File: config.mk
export PLATFORM = asap7
export DESIGN_NAME = ascii_case_stream
export DESIGN_NICKNAME = d
export VERILOG_FILES = /design/src/rtl/ascii_case_stream.sv
export SDC_FILE = /design/constraint.sdc
export NUM_CORES = 1
export LEC_CHECK = 0
export CORE_MARGIN = 1.5
export CORE_UTILIZATION = 50
export CORNER = TC
export DETAILED_ROUTE_END_ITERATION = 8
export DONT_BUFFER_PORTS = 1
export GPL_TIMING_DRIVEN = 0
export PLACE_DENSITY = 0.66
export SETUP_SLACK_MARGIN = 15.0
export SLEW_MARGIN = 10
export SYNTH_ARGS = -nofsm -noshare
export SYNTH_HDL_FRONTEND = slang
export SYNTH_SLANG_ARGS = --single-unit
export TNS_END_PERCENT = 100
File: constraint.sdc
# times in ps, capacitances in fF
create_clock -name clk -period 1010 [get_ports clk]
set_input_delay 50.5 -clock clk [delete_from_list [all_inputs] [get_ports clk]]
set_output_delay 50.5 -clock clk [all_outputs]
set_load 3 [all_outputs]
File: src/rtl/ascii_case_stream.sv
// Streaming ASCII case converter: LANES bytes per beat, one output register stage,
// and a saturating count of the bytes that were actually changed.
module ascii_case_stream #(
    parameter int unsigned LANES = 4,
    parameter int unsigned CNT_W = 16
) (
    input  logic                 clk,
    input  logic                 rst,
    input  logic [1:0]           mode,
    input  logic                 s_valid,
    output logic                 s_ready,
    input  logic [8*LANES-1:0]   s_data,
    output logic                 m_valid,
    input  logic                 m_ready,
    output logic [8*LANES-1:0]   m_data,
    input  logic                 cnt_clr,
    output logic [CNT_W-1:0]     conv_count
);

    // Wide enough to hold the counter plus a full beat's increment without overflow.
    localparam int unsigned SumW = CNT_W + 6;

    logic                 m_valid_q, m_valid_d;
    logic [8*LANES-1:0]   m_data_q, m_data_d;
    logic [CNT_W-1:0]     cnt_q, cnt_d;
    logic [8*LANES-1:0]   conv_data;
    logic [SumW-1:0]      n_changed;
    logic [SumW-1:0]      cnt_sum;
    logic                 accept;

    // mode[0] raises lowercase letters, mode[1] lowers uppercase; both set toggles case.
    function automatic logic flip_lane(input logic [7:0] b, input logic [1:0] m);
        logic is_lower;
        logic is_upper;
        is_lower = (b >= 8'd97) && (b <= 8'd122);
        is_upper = (b >= 8'd65) && (b <= 8'd90);
        return (m[0] && is_lower) || (m[1] && is_upper);
    endfunction

    always_comb begin
        conv_data = s_data;
        n_changed = '0;
        for (int k = 0; k < LANES; k++) begin
            if (flip_lane(s_data[8*k +: 8], mode)) begin
                conv_data[8*k + 5] = ~s_data[8*k + 5];
                n_changed          = n_changed + SumW'(1);
            end
        end
    end

    assign s_ready = !rst && (!m_valid_q || m_ready);
    assign accept  = s_valid && s_ready;
    assign cnt_sum = SumW'(cnt_q) + n_changed;

    always_comb begin
        m_valid_d = m_valid_q;
        m_data_d  = m_data_q;
        cnt_d     = cnt_q;
        if (accept) begin
            m_valid_d = 1'b1;
            m_data_d  = conv_data;
        end else if (m_ready) begin
            m_valid_d = 1'b0;
        end
        if (cnt_clr) begin
            cnt_d = '0;
        end else if (accept) begin
            cnt_d = (|cnt_sum[SumW-1:CNT_W]) ? '1 : cnt_sum[CNT_W-1:0];
        end
    end

    always_ff @(posedge clk) begin
        if (rst) begin
            m_valid_q <= 1'b0;
            m_data_q  <= '0;
            cnt_q     <= '0;
        end else begin
            m_valid_q <= m_valid_d;
            m_data_q  <= m_data_d;
            cnt_q     <= cnt_d;
        end
    end

    assign m_valid    = m_valid_q;
    assign m_data     = m_data_q;
    assign conv_count = cnt_q;

endmodule

==> run_results.csv, run 1 <==
group,metric,value,unit
timing,finalSetupViolCount,0,
grt,grt_max_degree,17,
timing,finClkSkew,7.04,ps
power,pwr-share-comb,19.1,%
critical_path,reg2reg_depth,9,
clock_tree,cts_buffer_depth,2,
logic_synthesis,synth_seq_cells,49,
floorplanning,coreArea,76.0,µm²
floorplanning,dieWidth,11.8,µm
critical_path,cp.arrival,433,ps
detailed_routing,wl_per_cell,2.01,µm
power,p_clk_share,26.7,%
critical_path,timing.rr.end,"conv_count[0]",
logic_synthesis,synthTopCellsByCount,"62 x INVx1, 49 x DFFHQNx1, 42 x AO21x1",
clock_tree,cts_post_setup_buffers_inserted,0,
layout,num_antenna_cells,0,
power,power.switching,0.0328,mW
power,vdd_ir_drop_max,769,µV
logic_synthesis,async_flop_share,0,%
clock_tree,cts_tree,"built",
clock_tree,cts_resized,0,
timing,fin_setup_tns,0,ps
placed_design,io_buffers,0,
logic_synthesis,postSynthAreaPerCell,0.118,µm²
floorplanning,core.rowCount,32,
grt,grt_pass1_vias,2849,
grt,grtUsageTotal,7.66,%
power,p_int,0.0807,mW
timing,post-route-period-util,38.2,%
floorplanning,start_util,51.1,%
critical_path,start_kind,"input pin",
clock_tree,clk_pin_slew,50,ps
clock_tree,worstSkewPairLatency,60,ps
logic_synthesis,synth_most_common_cell,"INVx1",
logic_synthesis,ys_types,38,
timing,finalHoldViolCount,0,
critical_path,path_class,"in2reg",
floorplanning,dieHeight,11.8,µm
power,p_total,0.114,mW
layout,fin_nets,424,
power,seqPwrFrac,54.2,%
detailed_routing,drcViolationCount,0,
layout,fillers,410,
power,p_leak,40.0,nW
timing,clock.fmax,2.59,GHz
timing,fin_ws,624,ps
placed_design,hpwl,667,µm
floorplanning,die-area,140,µm²
placed_design,gp_congestion,0.529,
floorplanning,io_pins,89,
critical_path,r2r_start,"m_valid",
worst_hold_path,whs_path_depth,2,
worst_hold_path,hold_end,"m_data[10]",
clock_tree,cts_sinks,49,
power,sw_frac_of_total,28.9,%
worst_hold_path,hp-class,"in2reg",
timing,slew-limit-headroom,80.8,%
critical_path,worstPathMaxFanout,8,
detailed_routing,drt_iter0_drc,55,
detailed_routing,vias,3105,
logic_synthesis,syn_inst,329,
placed_design,place_ws,558,ps
timing,rsz0062_at_grt,"no",
logic_synthesis,syn_nets,369,
grt,grt_overflow_total,0,
critical_path,rrSetupSlack,631,ps
logic_synthesis,synth_area_leaders,"DFFHQNx1 37%, AO21x1 9.5%, AND3x1 7.4%",
logic_synthesis,synth.yosys.seq_area_share,36.8,%
logic_synthesis,yosys_warnings,1,
job,maxCapViolCount,0,
grt,grt_pass1_wl,1370,µm
status,status,"complete, no violations",
power,p_per_area,2510,nW/µm²
detailed_routing,vias_per_cell,6.92,
clock_tree,cts-root-buf,"BUFx2",
critical_path,required,1057,ps
logic_synthesis,ys.flop_type,"DFFHQNx1",
detailed_routing,firstDrtPassIters,3,
timing,slew_violations,0,
timing,min_period,386,ps
layout,syn2layout_area_growth,16.3,%
logic_synthesis,synth_top_cell_area_share,36.8,%
clock_tree,h-tree-depth,2,
logic_synthesis,syn_area,38.9,µm²
layout,drive_gt1_share,34.5,%
worst_hold_path,min_from,"s_data[10]",
clock_tree,cts_made_buffers,5,
critical_path,end_kind,"flip-flop",
detailed_routing,wl,901,µm
logic_synthesis,synth_top_area_cell,"DFFHQNx1",
timing,worst_pin_slew,61.5,ps
detailed_routing,drtAntennaViolNets,0,
==> worst max-delay path by stage <==
| stage | startpoint | endpoint | slack, ps | cells past startpoint |
|---|---|---|---|---|
| 2_1_floorplan | s_data[4] | conv_count[14] | 570 | 12 |
| 3_3_place_gp | s_data[4] | conv_count[14] | 558 | 12 |
| 3_5_place_dp | s_data[4] | conv_count[14] | 558 | 12 |
| 4_1_cts | s_data[4] | conv_count[14] | 625 | 12 |
| 5_1_grt | m_valid | conv_count[0] | 615 | 9 |
| 6_report | s_data[4] | conv_count[14] | 624 | 12 |
==> cell families after synthesis <==
kind of cell | share of synthesized area [%]
adders and majority gates | 1.58
xor gates and xnor gates | 3.71
buffers and inverters | 10.5
and+or+nand+nor | 24.7
AOI/OAI and AO/OA | 22.8
DFF | 36.8
==> final cells by class <==
| cell class | instances | area (µm²) | area share (%) |
|---|---|---|---|
| timing repair buffer | 48 | 3.50 | 7.74 |
| tap | 64 | 1.87 | 4.13 |
| sequential | 49 | 14.3 | 31.6 |
| clock inverter | 2 | 0.394 | 0.871 |
| inverter | 64 | 2.83 | 6.26 |
| clock buffer | 6 | 0.569 | 1.26 |
| buffer | 15 | 1.25 | 2.77 |
| multi-input combinational | 201 | 20.5 | 45.4 |
==> routing by layer <==
layer  share of wire, %  wire [µm]  global-route usage, %
M6                    0          0                      0
M2                   36        325                   16.5
M5                  7.1         64                   2.68
M3                   44        396                   14.7
M7                    0          0                      0
M4                   13        114                   3.85
==> critical path, cell delays in order <==
cell	delay, ps
OR5x1	45
AND3x1	21
OA211x2	38
BUFx6f	22
XOR2x2	35
XNOR2x2	38
NOR2x1	15
FAx1	29
MAJx2	42
OR5x1	47
XNOR2x2	30
OA21x2	20
==> cell usage in the layout, fill, tap and decap left out, types with 5 or more instances in the layout <==
master / instances
OA21x2: 16
NOR2x1: 11
BUFx2: 65
INVx1: 62
AO21x1: 42
AND4x1: 7
OR4x1: 9
XNOR2x2: 7
AND2x2: 9
OA211x2: 10
OR5x1: 5
OR3x1: 9
NAND2x1: 7
AOI21x1: 6
DFFHQNx1: 49
AND3x1: 33
==> flip-flops by register name (all words and copies together), names as in the netlist <==
signal	count
conv_count	16
m_data	32
m_valid	1
==> what timing repair did <==
action / CTS / global route
endpoints found under the hold margin: 30 / 18
hold buffers: 30 / 18
endpoints found under the setup margin: 0 / 0
==> power by group through the flow <==
stage	Combinational (mW)	Sequential [mW]	Clock [mW]
floorplan	0.0168	0.0641	0
global placement	0.0185	0.0641	0
detailed placement	0.0186	0.0642	0
CTS	0.0207	0.0615	0.0310
global route	0.0229	0.0617	0.0326
finish	0.0217	0.0615	0.0303
==> metrics by stage <==
| stage | instance area, µm² | hold WS [ps] | utilization [%] | cells |
|---|---|---|---|---|
| after CTS | 43.9 | 0.735 | 57.7 | 431 |
| after floorplan | 38.9 | 56.3 | - | 329 |
| after global routing | 45.2 | 0.110 | 59.4 | 449 |
| after global placement | 40.7 | 58.4 | 53.6 | 393 |
| final | 45.2 | 4.42 | 59.4 | 449 |
| after detailed placement | 40.7 | 58.9 | 53.6 | 393 |
Note: power is estimated with default switching activity, not from simulation.
==> run 2: changes to the inputs <==
- PLACE_DENSITY: 0.66 -> 0.68
- clock period: 1010 -> 330 ps (I/O delays scaled with it)
==> run_results.csv, run 2 (synthesis results as in run 1) <==
group,metric,value,unit
detailed_routing,m2Wirelength,313,µm
power,p_leak,48.0,nW
grt,grt_pass1_vias,3180,
layout,final_common_cell,"BUFx2",
timing,fin_ws,-10.9,ps
grt,grtUsageTotal,8.47,%
detailed_routing,dr_wl_m4,138,µm
layout,syn2layout_area_growth,31.7,%
critical_path,worstPathMaxFanout,4,
floorplanning,dieWidth,11.8,µm
critical_path,path_class,"in2reg",
timing,post-route-period-util,103,%
layout,drive_gt1_share,45.6,%
timing,finClkSkew,7.36,ps
timing,finalSetupViolCount,2,
timing,finalHoldViolCount,0,
placed_design,hpwl,670,µm
timing,clock.fmax,2.93,GHz
grt,grt_overflow_total,0,
detailed_routing,vias_per_cell,6.76,
timing,rsz0062_at_grt,"yes",
floorplanning,coreArea,76.0,µm²
placed_design,placed_area,40.9,µm²
floorplanning,io_pins,89,
floorplanning,die-area,140,µm²
timing,hold-worst-slack,2.27,ps
layout,fin_nets,495,
detailed_routing,drtAntennaViolNets,0,
job,maxCapViolCount,0,
layout,largest_reg_flops,32,
power,vdd_ir_drop_max,2870,µV
detailed_routing,wl,993,µm
clock_tree,cts_made_buffers,5,
timing,slew-limit-headroom,79.2,%
status,status,"complete, but fails checks",
clock_tree,cts_buffer_depth,2,
floorplanning,start_util,51.1,%
clock_tree,cts_tree,"built",
clock_tree,worstSkewPairLatency,60,ps
placed_design,place_ws,-87.1,ps
grt,grt_pass1_wl,1510,µm
critical_path,required,377,ps
placed_design,placed_cells,393,
timing,min_period,341,ps
critical_path,end_kind,"flip-flop",
placed_design,io_buffers,0,
power,p_per_area,7550,nW/µm²
placed_design,gp_congestion,0.529,
floorplanning,dieHeight,11.8,µm
critical_path,start_kind,"input pin",
detailed_routing,wl_m3,481,µm
layout,num_antenna_cells,0,
floorplanning,core.rowCount,32,
detailed_routing,drt_iter0_drc,73,
clock_tree,cts_sinks,49,
timing,worst_pin_slew,66.7,ps
grt,grt_max_degree,18,
clock_tree,cts-root-buf,"BUFx2",
critical_path,cp.arrival,388,ps
detailed_routing,drcViolationCount,0,
layout,final_cell_mix,"130 x BUFx2, 61 x INVx1, 49 x DFFHQNx1, 42 x AO21x1, 32 x AND3x1",
worst_hold_path,hp-class,"in2reg",
layout,final_area,51.2,µm²
detailed_routing,firstDrtPassIters,4,
layout,fillers,390,
layout,final_cells,520,
clock_tree,h-tree-depth,2,
detailed_routing,vias,3516,
clock_tree,clk_pin_slew,51,ps
status,violations,"setup timing",
timing,slew_violations,0,
detailed_routing,wl_per_cell,1.91,µm
[run 2: cell count changes in the layout (fill, tap and decap cells not counted), moves of 2 or more]
cell	before	now
BUFx2	65	130
BUFx3	1	5
BUFx6f	2	4
INVx5	0	2
[run 2: area by class of cell]
cell class                      count  area, µm²  area share, %
Multi-Input combinational cell    201       20.8           40.6
Sequential cell                    49       14.3           27.9
Timing Repair Buffer              119       8.81           17.2
Inverter                           64       2.89           5.64
Tap cell                           64       1.87           3.65
Buffer                             15       1.33           2.59
Clock buffer                        6      0.802           1.57
Clock inverter                      2      0.423          0.826
[run 2: power breakdown]
group	total, mW	internal (mW)	leakage, nW	switching, mW
Combinational	0.0849	0.0428	35.7	0.0421
Clock	0.113	0.0500	1.33	0.0633
Sequential	0.188	0.185	10.9	0.00319
Total	0.387	0.278	48.0	0.109
[run 2: per-stage QoR]
step                      util, %  TNS (ps)  power, mW
final                        67.3     -13.9      0.387
after global routing         67.3     -27.6      0.397
after CTS                    65.7     -18.0      0.384
after detailed placement     53.8      -416      0.253
after global placement       53.8      -400      0.253
after floorplan                 -      -274      0.248
[run 2: worst paths after layout]
kind | from | end | slack [ps] | depth (start not counted)
min reg2reg | conv_count[15] | conv_count[15] | 65 | 1
max | s_data[4] | conv_count[14] | -11 | 12
max reg2reg | m_valid | conv_count[10] | 8 | 9
min | s_data[27] | m_data[27] | 2 | 4
[run 2: timing repair]
action                                  in CTS  in global routing
pin swaps                                   11                  8
endpoints found under the setup margin      16                 12
endpoints found under the hold margin       37                 13
setup buffers                                4                  1
gates cloned                                 0                  0
hold buffers                               101                 13
resized for setup                            3                  6
[run 2: layer usage]
metal  global-route usage (%)  share of wire, %
M4                       3.70                14
M3                       17.8                48
M7                          0                 0
M6                          0                 0
M2                       17.1                32
M5                       2.56               5.9
[run 2: critical path: stages]
cell and delay [ps]:
OR5x1 44, AND3x1 19, OA211x2 37, BUFx6f 19, XOR2x2 33, XNOR2x2 38, NOR2x1 16, FAx1 29
MAJx2 38, OR5x1 47, XNOR2x2 30, OA21x2 20
==> run 3: changes to the inputs <==
- clock period: 330 -> 310 ps (I/O delays scaled with it)
==> run_results.csv, run 3 (synthesis results as in run 1) <==
group,metric,value,unit
floorplanning,core.rowCount,32,
detailed_routing,drcViolationCount,0,
clock_tree,worstSkewPairLatency,60,ps
clock_tree,cts_tree,"built",
floorplanning,io_pins,89,
floorplanning,start_util,51.1,%
placed_design,placed_area,40.9,µm²
layout,final_cells,529,
timing,clock.fmax,2.92,GHz
timing,post-route-period-util,111,%
detailed_routing,drt_iter0_drc,30,
clock_tree,cts_sinks,49,
job,maxCapViolCount,0,
grt,grt_max_degree,17,
timing,worst_pin_slew,65.1,ps
power,p_leak,48.2,nW
timing,finClkSkew,7.35,ps
timing,hold-worst-slack,2.25,ps
floorplanning,coreArea,76.0,µm²
timing,slew_violations,0,
floorplanning,dieHeight,11.8,µm
critical_path,end_kind,"flip-flop",
status,status,"complete, but fails checks",
floorplanning,dieWidth,11.8,µm
critical_path,rrSetupSlack,-6,ps
clock_tree,h-tree-depth,2,
timing,min_period,343,ps
detailed_routing,drtAntennaViolNets,0,
critical_path,crit_slowest_cell,"OR5x1",
clock_tree,cts_made_buffers,5,
layout,num_antenna_cells,0,
layout,final_cell_mix,"139 x BUFx2, 61 x INVx1, 49 x DFFHQNx1, 42 x AO21x1, 32 x AND3x1",
critical_path,worstPathMaxFanout,4,
power,p_per_area,7600,nW/µm²
detailed_routing,wl,1030,µm
clock_tree,clk_pin_slew,48,ps
critical_path,start_kind,"input pin",
grt,grt_pass1_vias,3213,
timing,fin_ws,-32.7,ps
placed_design,gp_congestion,0.529,
placed_design,placed_cells,393,
worst_hold_path,whs_path_depth,4,
layout,final_common_cell,"BUFx2",
detailed_routing,wl_per_cell,1.94,µm
timing,finalSetupViolCount,5,
critical_path,cp_cell_sequence,"OR5x1, AND3x1, OA211x2, BUFx6f, XOR2x2, XNOR2x2, NOR2x1, FAx1, MAJx2, OR5x1, XNOR2x2, OA21x2",
clock_tree,cts_buffer_depth,2,
layout,syn2layout_area_growth,32.6,%
detailed_routing,vias_per_cell,6.57,
placed_design,io_buffers,0,
placed_design,hpwl,673,µm
critical_path,path_class,"in2reg",
detailed_routing,firstDrtPassIters,3,
worst_hold_path,hp-class,"in2reg",
critical_path,slowest_delay,47,ps
critical_path,cp.arrival,390,ps
critical_path,reg2reg_depth,9,
critical_path,required,358,ps
clock_tree,cts-root-buf,"BUFx2",
layout,final_area,51.5,µm²
floorplanning,die-area,140,µm²
status,violations,"setup timing",
layout,fin_nets,504,
layout,largest_reg_flops,32,
grt,grt_pass1_wl,1520,µm
grt,grt_overflow_total,0,
detailed_routing,vias,3476,
layout,drive_gt1_share,46.5,%
timing,finalHoldViolCount,0,
timing,slew-limit-headroom,79.6,%
power,vdd_ir_drop_max,2590,µV
timing,rsz0062_at_grt,"yes",
grt,grtUsageTotal,8.58,%
==> run 3: final cells by class <==
type / instances / area [µm²]
clock inverter: 2 / 0.394
buffer: 15 / 1.33
timing repair buffer: 128 / 9.46
multi-input combinational: 201 / 20.7
tap: 64 / 1.87
fill: 382 / 24.5
inverter: 64 / 2.89
clock buffer: 6 / 0.569
sequential: 49 / 14.3
==> run 3: repair_timing <==
action,4_1_cts,5_1_grt
gates resized for setup,7,1
gates cloned,0,0
setup endpoints to repair,16,16
pin swaps,16,4
hold buffers,101,22
setup buffers,4,1
hold endpoints to repair,38,21
==> run 3: path summary, 6_finish.rpt <==
check	from	to
worst max-delay path	s_data[4]	conv_count[14]
worst min register to register	conv_count[15]	conv_count[15]
worst min-delay path	s_data[9]	m_data[9]
worst max register to register	m_valid	conv_count[10]
==> run 3: per-layer routing <==
layer / wire length, µm / track usage (%)
M2: 324 / 17.0
M3: 492 / 18.0
M4: 141 / 3.85
M5: 67 / 3.01
M6: 0 / 0
M7: 0 / 0
==> run 3: report_power, final <==
| part | total, mW | internal [mW] | switching, mW |
|---|---|---|---|
| registers | 0.201 | 0.197 | 0.00341 |
| logic | 0.0917 | 0.0463 | 0.0454 |
| clock network | 0.0995 | 0.0340 | 0.0655 |
| total | 0.392 | 0.277 | 0.114 |
==> run 3: stage by stage <==
step	power, mW	utilization [%]	setup WS (ps)	TNS [ps]
after floorplan	0.264	-	-93.6	-510
after global placement	0.269	53.8	-104	-708
after detailed placement	0.270	53.8	-106	-726
after CTS	0.387	65.5	-31.1	-98.5
after global routing	0.403	67.8	-37.0	-140
final	0.392	67.8	-32.7	-100
==> run 3: worst max-delay path: cells and delay by family <==
family | cells | cell delay, ps
adders and majority gates | 2 | 69
xor gates and xnor gates | 3 | 102
AOI/OAI and AO/OA | 2 | 57
buffers and inverters | 1 | 19
and+or+nand+nor | 4 | 126
